**src/rtl/multi_digit_updown_counter.sv**
```systemverilog
// rtl/multi_digit_updown_counter.sv - N-digit binary/BCD up/down counter with load, tc and wrap pulse
// Optional feature macro: MULTI_DIGIT_COUNTER_SATURATE_EN (hold at terminal value instead of wrapping)
module multi_digit_updown_counter #(
  parameter int DIGITS = 4
) (
  input  logic                clk,
  input  logic                mstr_reset,
  input  logic                en,
  input  logic                cnt_type,
  input  logic                cnt_mode,
  input  logic                load,
  input  logic [4*DIGITS-1:0] load_val,
  output logic [4*DIGITS-1:0] out,
  output logic                tc,
  output logic                carry_out
);

  localparam int W = 4 * DIGITS;
  localparam logic [W-1:0] ALL_ONES  = {W{1'b1}};
  localparam logic [W-1:0] ALL_NINES = {DIGITS{4'h9}};

  logic [W-1:0] terminal;
  logic [W-1:0] reset_val;
  logic [W-1:0] bin_next;
  logic [W-1:0] bcd_next;
  logic [W-1:0] step_val;
  logic [W-1:0] load_clamped;
  logic [3:0]   digit;
  logic [3:0]   new_digit;
  logic         ripple;

  // Terminal and reset values depend only on the currently selected type/direction
  always_comb begin
    terminal  = cnt_mode ? '0 : (cnt_type ? ALL_NINES : ALL_ONES);
    reset_val = cnt_mode ? (cnt_type ? ALL_NINES : ALL_ONES) : '0;
  end

  assign tc = (out == terminal);

  // Plain binary step, wraps naturally modulo 2^W
  always_comb begin
    bin_next = cnt_mode ? (out - 1'b1) : (out + 1'b1);
  end

  // BCD digit ripple; nibbles above 9 are read as 9 so stale binary values settle into BCD
  always_comb begin
    bcd_next  = '0;
    ripple    = 1'b1;
    digit     = 4'd0;
    new_digit = 4'd0;
    for (int i = 0; i < DIGITS; i++) begin
      digit = out[4*i +: 4];
      if (digit > 4'd9) digit = 4'd9;
      if (!ripple) begin
        new_digit = digit;
      end else if (!cnt_mode) begin
        if (digit == 4'd9) begin
          new_digit = 4'd0;
        end else begin
          new_digit = digit + 4'd1;
          ripple    = 1'b0;
        end
      end else begin
        if (digit == 4'd0) begin
          new_digit = 4'd9;
        end else begin
          new_digit = digit - 4'd1;
          ripple    = 1'b0;
        end
      end
      bcd_next[4*i +: 4] = new_digit;
    end
  end

  assign step_val = cnt_type ? bcd_next : bin_next;

  // Load value is forced into BCD range when counting in BCD
  always_comb begin
    load_clamped = load_val;
    for (int i = 0; i < DIGITS; i++) begin
      if (cnt_type && (load_val[4*i +: 4] > 4'd9)) load_clamped[4*i +: 4] = 4'd9;
    end
  end

  // Counter register: reset > load > count > hold; carry_out marks a wrap on this edge
  always_ff @(posedge clk) begin
    if (mstr_reset) begin
      out       <= reset_val;
      carry_out <= 1'b0;
    end else if (load) begin
      out       <= load_clamped;
      carry_out <= 1'b0;
    end else if (en) begin
`ifdef MULTI_DIGIT_COUNTER_SATURATE_EN
      if (!tc) out <= step_val;
      carry_out <= 1'b0;
`else
      out       <= step_val;
      carry_out <= tc;
`endif
    end else begin
      carry_out <= 1'b0;
    end
  end

endmodule
```
**config.mk**
```make
export PLATFORM = ihp-sg13g2
export DESIGN_NAME = multi_digit_updown_counter
export DESIGN_NICKNAME = d
export VERILOG_FILES = /design/src/rtl/multi_digit_updown_counter.sv
export SDC_FILE = /design/constraint.sdc
export NUM_CORES = 1
export LEC_CHECK = 0
export ABC_AREA = 0
export CAP_MARGIN = 40
export CORE_MARGIN = 25
export CORE_UTILIZATION = 63
export DETAILED_ROUTE_END_ITERATION = 6
export DONT_BUFFER_PORTS = 1
export PLACE_DENSITY = 0.79
export SETUP_SLACK_MARGIN = 0.4
export SYNTH_ARGS = -nofsm -noshare
export SYNTH_HDL_FRONTEND = slang
export SYNTH_SLANG_ARGS = --single-unit
```
**constraint.sdc**
```tcl
create_clock -name clk -period 2.5 [get_ports clk]
set_clock_uncertainty 0.05 [all_clocks]
set_input_delay 0.75 -clock clk [delete_from_list [all_inputs] [get_ports clk]]
set_output_delay 0.75 -clock clk [all_outputs]
set_load 0.01 [all_outputs]
```
Yosys cells after proc, flatten, opt, wreduce, memory -nomap -nowiden:

Cells that the tools add are included.

* flip-flop bits (word level): 17
* input port bits: 22
* output and inout bits: 18

* order comparisons: 8
* reductions and logical operators: 10
* bitwise gates (word level): 1
* add/sub/neg operators: 10
* mux-type cells: 42
* equal/unequal tests: 5

Operator list (number)
* 16-bit two-way mux: 7
* 4-bit two-way mux: 23
* 4-bit > comparator, second input constant: 8
* 16-bit by 1-bit adder with 16-bit output, second input constant: 1
* 4-bit by 1-bit adder with 4-bit output, second input constant: 4
* 16-bit == test: 1
* 4-bit == test, second input constant: 4
* 4-bit zero test: 4
* 16-bit by 1-bit subtractor with 16-bit output, second input constant: 1
* 4-bit by 1-bit subtractor with 4-bit output, second input constant: 4
* 15-bit two-way mux: 1
* 1-bit two-way mux: 11
* 1-bit logical AND: 4
* 3-bit nonzero test: 1
* 3-bit OR reduction: 1
* 1-bit inverter: 1

Depth between registers and ports, before layout:

Gate-level depths: netlist of the first run.

* depth in word-level cells: 12
* depth in mapped cells: 9
* mapped depth without buffers: 6

Least setup slack after synthesis of the first run:

No wires, ideal clock.

* kind: input port to output port
* start point: input cnt_mode
* end point: output tc
* arrival: 1.529 ns
* slack: 0.171 ns
* path buffers: 2
* stages on the path: 5
* cell sequence: buf_2 > buf_1 > nand2b_1 > or4_1 > a221oi_1

* longest elaborated chain between the ends: 2

RTL lines
* start: declaration: line 10 `input logic cnt_mode,`
* 16-bit two-way mux: line 34 `terminal = cnt_mode ? '0 : (cnt_type ? ALL_NINES : ALL_ONES);`
* 16-bit == test: line 38 `assign tc = (out == terminal);`
* end: declaration: line 14 `output logic tc,`

Every way passes these cells.

Worst setup path after layout of the first run:

Ends and elaborated chain as after synthesis.

==> results of run 1 <==
## power by group
part           internal (mW)  switching [mW]
combinational          0.118           0.203
clock                 0.0773          0.0766
sequential             0.402          0.0330
total                  0.597           0.313
## metrics by stage
stage,hold WS (ns),instances,utilization
floorplan,0.403,418,-
global placement,0.321,410,0.648
detailed placement,0.330,410,0.648
CTS,0.340,419,0.663
global route,0.378,422,0.666
finish,0.342,422,0.666
## cells by family after synthesis
family                 synth area share
AND/OR/NAND/NOR                   0.432
buffers and inverters            0.0985
XOR/XNOR                         0.0255
multiplexers                     0.0239
other                           0.00159
AO/OA/AOI/OAI                     0.236
flip-flops                        0.183
## layout make-up
| type | count | share of cell area |
|---|---|---|
| clock buffer | 5 | 0.0155 |
| clock inverter | 3 | 0.00349 |
| inverter | 17 | 0.0198 |
| multi-input combinational | 326 | 0.699 |
| sequential | 17 | 0.178 |
| tie | 17 | 0.0264 |
| timing repair buffer | 37 | 0.0574 |
## layout by cell type (no fill, tap or decap), drive strengths merged, types with 9 or more instances in the layout
cell type / instances
nand2: 35
or3: 9
nor2: 37
nor3: 26
buf: 42
o21ai: 27
nor4: 14
dfrbpq: 17
a21o: 11
a22oi: 21
a221oi: 12
inv: 20
nor2b: 12
nand3: 21
a21oi: 31
nand4: 16
tiehi: 17
or2: 10
## flip-flops by register name (all words and copies together), names as in the netlist
name and flops:
carry_out 1, out 16
## worst register-to-register path: stages (launching register included)
cell and delay [ns]:
dfrbpq_1 0.27, buf_1 0.22, or3_1 0.22, a22oi_1 0.19
a21oi_2 0.19, mux2_1 0.22, a221oi_1 0.16, a221oi_1 0.12
## repair_timing
| item | 4_1_cts | 5_1_grt |
|---|---|---|
| gates resized for setup | 2 | 0 |
| pin swaps | 1 | 1 |
| setup endpoints to repair | 1 | 1 |
| cloned | 0 | 0 |
| setup buffers | 1 | 3 |
## worst paths after layout
path               startpoint                end  slack (ns)  cells after the start
max                  cnt_mode                 tc        0.39                      3
min          out[9]$_DFFE_PP_   out[9]$_DFFE_PP_        0.34                      2
max reg2reg  out[2]$_DFFE_PP_  out[13]$_DFFE_PP_        0.72                      7
min reg2reg  out[9]$_DFFE_PP_   out[9]$_DFFE_PP_        0.34                      2
## layer usage
metal   up-vias  global-route usage
Metal5        -                   0
Metal4       10                   0
Metal3      204               0.128
Metal2     1415               0.219
Metal1     1489                   -
==> summary.txt, run 1 <==
Outcome
  – Outcome: finished, final reports clean

Yosys
  – Syn Area/Cell: approximately 11 sq um
  – Yosys warnings: 1
  – Synth top area cells: dfrbpq_1 (18%), a21oi_1 (6.0%), nor2_1 (5.7%), nand2_1 (5.6%), o21ai_1 (5.4%)
  – Share of the synthesized area in the top cell type: 0.183
  – Most frequent cells after synthesis: nor2_1 (36), nand2_1 (35), buf_1 (32)
  – Top-count cell post-synth: nor2_1
  – Post-Syn Area: roughly 0.0046 sq mm
  – Largest area contributor in the netlist: dfrbpq_1
  – FF+latch count, synth: 17
  – Post-Syn Instances: ~400
  – Synth cell types: 33
  – Main synth FF type: dfrbpq_1
  – Post-synthesis sequential area ratio: 0.183

Layout
  – Share of layout cells above drive strength 1: 0.0261
  – Fillers: 409
  – Multi-input gate area: 0.00327 sq mm
  – Ant diodes: 0
  – Seq. cell area: 833 sq um
  – P&R area growth vs syn: 2.75%
  – Final nets: around 440
  – Final Cell Area: approximately 0.0047 sq mm

Clocking
  – CTS tree: built
  – CTS H-tree lvls: 2
  – Post-CTS Hold Buffers: 0
  – Clock-pin transition on the worst setup and hold timing paths: 0.04 ns
  – Clock sink total: 17
  – Worst-Skew Late Latency: 0.19 ns
  – Clock tree buffer depth: 2
  – CTS Buf Count: 5
  – Root Buffer: buf_4

Power
  – PD cells: about 190 mW/mm^2
  – Total power: ~0.91 mW
  – Worst vdd ir: about 0.0022 V
  – LEAKAGE: between 150 and 200 nW

Setup path
  – CP Launch Type: input pin
  – Crit Path Class: input pin to output pin
  – WP data arrival: 1.31 ns
  – Critical path buffers and inverters: 0
  – Critical path's slowest cell: a221oi_1
  – Worst Path Required: about 1.7 ns
  – CP delay by family, top: compound AO/OA/AOI/OAI gates
  – CP peak stage delay: 0.28 ns
  – Critical path cell sequence: nand2b_1, or4_1, a221oi_1
  – Kind of end point of the critical path: output pin
  – Crit path max fanout: 49

Floorplanning
  – DIE HEIGHT: 135 microns
  – Initial Util: 0.648
  – Rows: 22
  – Die ar.: roughly 0.018 sq mm
  – Tap Count: 0
  – Die W: roughly 140 microns
  – Core area: 0.00703 sq mm
  – IO Pins: 40

Global route
  – Grt total ovfl: 0
  – Largest net degree at the start of global routing: 50
  – Total Routing Usage GR: 0.0840
  – Initial antenna violation count: 0
  – First-pass GRT wire length: 17,400 microns
  – Vias in the first global route: between 2,000 and 3,000

STA
  – Final setup fails: 0
  – Final Critical Period: approximately 2.1 ns
  – Period utilisation layout: 0.845
  – Worst-margin pin slew: approximately 0.33 ns
  – Unrepaired setup endpoints after global routing: yes
  – Max-fanout violation count: 0
  – Max Clk Rate: around 470 MHz
  – Setup ws final: between 0.3 and 0.4 ns
  – Final hold violation count: 0
  – Slew Limit Headroom: 0.868
  – Final Max Tran Viols: 0
  – Setup TNS: 0 ns

Hold path
  – Worst Hold Class: flip-flop to flip-flop

Route
  – Routed WL per cell: between 20 and 30 microns
  – First DRT Iteration DRCs: approximately 290
  – DR WL Metal4: around 1100 microns
  – Initial DRT Pass Iterations: 5
  – Metal3 routed WL: about 5000 microns
  – Top routing layer used: Metal5
  – Total Routed Length: 11,400 microns
  – Remaining antenna violation count: 0
  – DR vias: just over 3,000
  – DR DRC count: 0
  – Vias per cell: between 7 and 8
  – Wire length on Metal2: 5230 microns

Place
  – DP Area: about 0.0046 sq mm
  – Post-DP HPWL: 8880 microns
  – DP Worst Slack: 0.298 ns
  – Placer congestion estimate: approximately 0.54
  – Port bufs: 0

Run
  – Max_cap viols: 0
Power figures use the tool's default switching activity.
==> inputs of run 2 (changes only) <==
--- a/config.mk
+++ b/config.mk
@@ -5,7 +5,7 @@
 export SDC_FILE = /design/constraint.sdc
 export NUM_CORES = 1
 export LEC_CHECK = 0
-export ABC_AREA = 0
+export ABC_AREA = 1
 export CAP_MARGIN = 40
 export CORE_MARGIN = 25
 export CORE_UTILIZATION = 63
==> constraint.sdc (replaced) <==
create_clock -name clk -period 2 [get_ports clk]
set_clock_uncertainty 0.05 [all_clocks]
set_input_delay 0.6 -clock clk [delete_from_list [all_inputs] [get_ports clk]]
set_output_delay 0.6 -clock clk [all_outputs]
set_load 0.01 [all_outputs]
==> summary.txt, run 2 <==
Global route
  – Total Routing Usage GR: 0.0823 (was 0.0840)
  – First-pass GRT wire length: 16,800 microns (was 17,400 microns)
  – GRT busiest layer: Metal2 (unchanged)
  – Vias in the first global route: 2,677 (was 2,735)
  – Initial antenna violation count: 0 (unchanged)
  – Grt total ovfl: 0 (unchanged)
  – Metal2 GRT Util: 0.219 (about the same)
  – Metal3 Usage GRT: 0.120 (was 0.128)
  – Largest net degree at the start of global routing: 45 (was 50)
  – Grt Metal4 use: 0.00264 (was 0)

Clocking
  – CTS Buf Count: 5 (unchanged)
  – Clock-pin transition on the worst setup and hold timing paths: 0.04 ns (about the same)
  – Root Buffer: buf_4 (unchanged)
  – Worst-Skew Late Latency: 0.19 ns (about the same)
  – Clock tree buffer depth: 2 (unchanged)
  – CTS tree: built (unchanged)
  – CTS H-tree lvls: 2 (unchanged)
  – Clock sink total: 17 (unchanged)
  – Post-CTS Hold Buffers: 0 (unchanged)

Layout
  – Most common cell after layout, fill and taps aside: buf_1 (unchanged)
  – Non-Filler Instances: 466 (was 422)
  – Share of layout cells above drive strength 1: 0.124 (was 0.0261)
  – Max FFs per register: 16 (unchanged)
  – Most frequent cells in the layout: buf_1 (59), inv_1 (51), nand2_1 (46), o21ai_1 (45), nor2_1 (39) (was buf_1 (37), nor2_1 (36), nand2_1 (35), a21oi_1 (30), o21ai_1 (27))
  – Ant diodes: 0 (unchanged)
  – P&R area growth vs syn: 14.9% (was 2.75%)
  – Top reg by flops: out (unchanged)
  – Final nets: 487 (was 443)
  – Largest regs: out x16, carry_out x1 (unchanged)

Setup path
  – Worst Path Required: 2.02 ns (was 1.70 ns)
  – Reg2Reg Depth: 21 (was 7)
  – CP peak stage delay: 0.12 ns (was 0.28 ns)
  – Crit Path Class: input pin to flip-flop (was input pin to output pin)
  – CP delay by family, top: simple AND/OR/NAND/NOR gates (was compound AO/OA/AOI/OAI gates)
  – R2r setup slk: 0.23 ns (was 0.72 ns)
  – WP data arrival: 1.92 ns (was 1.31 ns)
  – Critical path buffers and inverters: 1 (was 0)
  – Crit path max fanout: 44 (was 49)
  – Critical path cell sequence: nor2_2, nand2b_2, inv_2, nand3_1, nand2_2, nand3_1, nand2_2, nand3_1, nand2_1, nand3_1, nand2_2, nand2_2, nand2_2, nand3_1, nand3_1, nand3_1, nand2_2, nand2_2, a21oi_2 (was nand2b_1, or4_1, a221oi_1)
  – Worst r2r dst: out[15]$_DFFE_PP_ (was out[13]$_DFFE_PP_)
  – Kind of end point of the critical path: flip-flop (was output pin)
  – Worst R2R Start: out[2]$_DFFE_PP_ (unchanged)
  – Critical path's slowest cell: nand2b_2 (was a221oi_1)
  – CP Launch Type: input pin (unchanged)

Hold path
  – Worst hold endpoint: out[1]$_DFFE_PP_ (was out[9]$_DFFE_PP_)
  – Hold Path Depth: 2 (unchanged)
  – Hold Crit Start: out[1]$_DFFE_PP_ (was out[9]$_DFFE_PP_)
  – Worst Hold Class: flip-flop to flip-flop (unchanged)

Yosys
  – Post-synthesis sequential area ratio: 0.201 (was 0.183)
  – Post-Syn Area: 0.00414 sq mm (was 0.00455 sq mm)
  – Largest area contributor in the netlist: dfrbpq_1 (unchanged)
  – Most frequent cells after synthesis: inv_1 (50), nand2_1 (50), o21ai_1 (45) (was nor2_1 (36), nand2_1 (35), buf_1 (32))
  – FF+latch count, synth: 17 (unchanged)
  – Yosys warnings: 1 (unchanged)
  – Share of the synthesized area in the top cell type: 0.201 (was 0.183)
  – Syn Area/Cell: 10.6 sq um (was 11.3 sq um)
  – Synth top area cells: dfrbpq_1 (20%), o21ai_1 (9.9%), a21oi_1 (8.8%), nand2_1 (8.8%), nor2_1 (7.7%) (was dfrbpq_1 (18%), a21oi_1 (6.0%), nor2_1 (5.7%), nand2_1 (5.6%), o21ai_1 (5.4%))
  – Post-Syn Instances: 390 (was 402)
  – Main synth FF type: dfrbpq_1 (unchanged)
  – Synth cell types: 33 (unchanged)

Power
  – Total power: 1.29 mW (was 0.910 mW)
  – Worst vdd ir: 0.00189 V (was 0.00220 V)
  – LEAKAGE: 122 nW (was 155 nW)
  – PD cells: 272 mW/mm^2 (was 195 mW/mm^2)

Route
  – Remaining antenna violation count: 0 (unchanged)
  – Initial DRT Pass Iterations: 4 (was 5)
  – First DRT Iteration DRCs: 239 (was 287)
  – Vias per cell: 6.28 (was 7.39)
  – Total Routed Length: 10,700 microns (was 11,400 microns)
  – DR DRC count: 0 (unchanged)
  – DR vias: 2,927 (was 3,118)
  – Routed WL per cell: 22.9 microns (was 27.0 microns)

STA
  – Unrepaired setup endpoints after global routing: yes (unchanged)
  – Worst-margin pin slew: 0.301 ns (was 0.331 ns)
  – Max-fanout violation count: 0 (unchanged)
  – Final hold violation count: 0 (unchanged)
  – Setup TNS: 0 ns (unchanged)
  – Final setup fails: 0 (unchanged)
  – Slew Limit Headroom: 0.880 (was 0.868)
  – Period utilisation layout: 0.954
  – Final Max Tran Viols: 0 (unchanged)
  – Final Critical Period: between 1.5 and 2 ns
  – Max Clk Rate: approximately 520 MHz

Place
  – Dpl cells: 430 (was 410)
  – Placer congestion estimate: 0.493 (was 0.543)
  – Post-DP HPWL: 8000 microns (was 8880 microns)
  – Port bufs: 0 (unchanged)

Floorplanning
  – Die W: 131 microns (was 135 microns)
  – Tap Count: 0 (unchanged)
  – IO Pins: 40 (unchanged)
  – Die ar.: 0.0172 sq mm (was 0.0182 sq mm)
  – Initial Util: 0.650 (was 0.648)
  – Core area: 0.00636 sq mm (was 0.00703 sq mm)
  – DIE HEIGHT: 131 microns (was 135 microns)
  – Rows: 21 (was 22)

Run
  – Max_cap viols: 0 (unchanged)

Outcome
  – Outcome: finished, final reports clean (unchanged)
==> run 2: changes by cell type after synthesis, moves of 10 or more <==
cell | before | now
buf_1 | 32 | 6
inv_1 | 17 | 50
nand2_1 | 35 | 50
a21o_1 | 11 | 1
a21oi_1 | 30 | 40
o21ai_1 | 27 | 45
nor3_1 | 26 | 11
nand2_2 | 0 | 16
or2_1 | 10 | 0
nand4_1 | 16 | 4
nor4_1 | 12 | 2
a221oi_1 | 12 | 1
==> run 2: layout make-up <==
type,instances,area (sq um)
flip-flops and latches,17,836
clock buffers,5,72.6
tie cells,17,123
clock inverters,3,16.3
multi-input cells,306,2920
repair buffers,66,497
inverters,52,290
fillers,329,1610
==> run 2: layer usage <==
metal | wire length (microns) | vias up
Metal1 | - | 1449
Metal2 | 5220 | 1291
Metal3 | 4360 | 185
Metal4 | 1070 | 2
Metal5 | 36 | -
==> run 2: worst max-delay path by stage <==
stage	start	to	slack (ns)	depth (start not counted)
3_3_place_gp	cnt_mode	out[14]$_DFFE_PP_	-0.02	19
2_1_floorplan	cnt_mode	tc	-0.04	8
4_1_cts	cnt_mode	tc	0.09	4
5_1_grt	cnt_mode	out[14]$_DFFE_PP_	-0.01	18
6_report	cnt_mode	out[14]$_DFFE_PP_	0.09	19
3_5_place_dp	cnt_mode	out[14]$_DFFE_PP_	-0.1	19
==> run 2: cells by family after synthesis <==
logic type                Yosys count  synth area share
and+or+nand+nor                   182             0.379
AOI/OAI and AO/OA                 105             0.242
buffers and inverters              66             0.110
xor gates and xnor gates           19            0.0666
DFF                                17             0.201
other                               1           0.00175
==> run 2: repair_timing <==
action | 4_1_cts | 5_1_grt
pin swaps | 7 | 8
hold endpoints to repair | 0 | 0
setup buffers | 26 | 2
cloned | 0 | 0
setup endpoints to repair | 8 | 13
gates resized for setup | 8 | 12
==> run 2: worst reg2reg max path: stages (launching register included) <==
cell,delay [ns]
dfrbpq_1,0.26
inv_2,0.09
nand2_2,0.06
nand2_1,0.08
nand2_2,0.06
nand2_2,0.06
nand2_2,0.04
and2_1,0.11
nand2_2,0.06
nand2_2,0.04
nand3_1,0.12
nand2_2,0.07
nand2_2,0.05
nand2_2,0.04
nand3_1,0.08
nand2_2,0.05
nand3_1,0.09
nand2_1,0.07
nand2b_2,0.04
nand3_1,0.05
nand2_2,0.05
a21oi_2,0.06
==> run 2: metrics by stage <==
step,cell area (sq um),utilization,hold slack (ns),setup WS (ns)
after floorplan,4400,-,0.323,-0.0413
after global placement,4380,0.689,0.388,-0.0170
after detailed placement,4380,0.689,0.394,-0.0989
after CTS,4680,0.736,0.404,0.0918
after global routing,4750,0.747,0.401,-0.0101
final,4750,0.747,0.383,0.0917
==> run 2: where the power goes <==
part / total [mW] / switching, mW / internal (mW)
sequential: 0.563 / 0.0563 / 0.507
combinational: 0.537 / 0.322 / 0.215
clock: 0.194 / 0.0972 / 0.0966
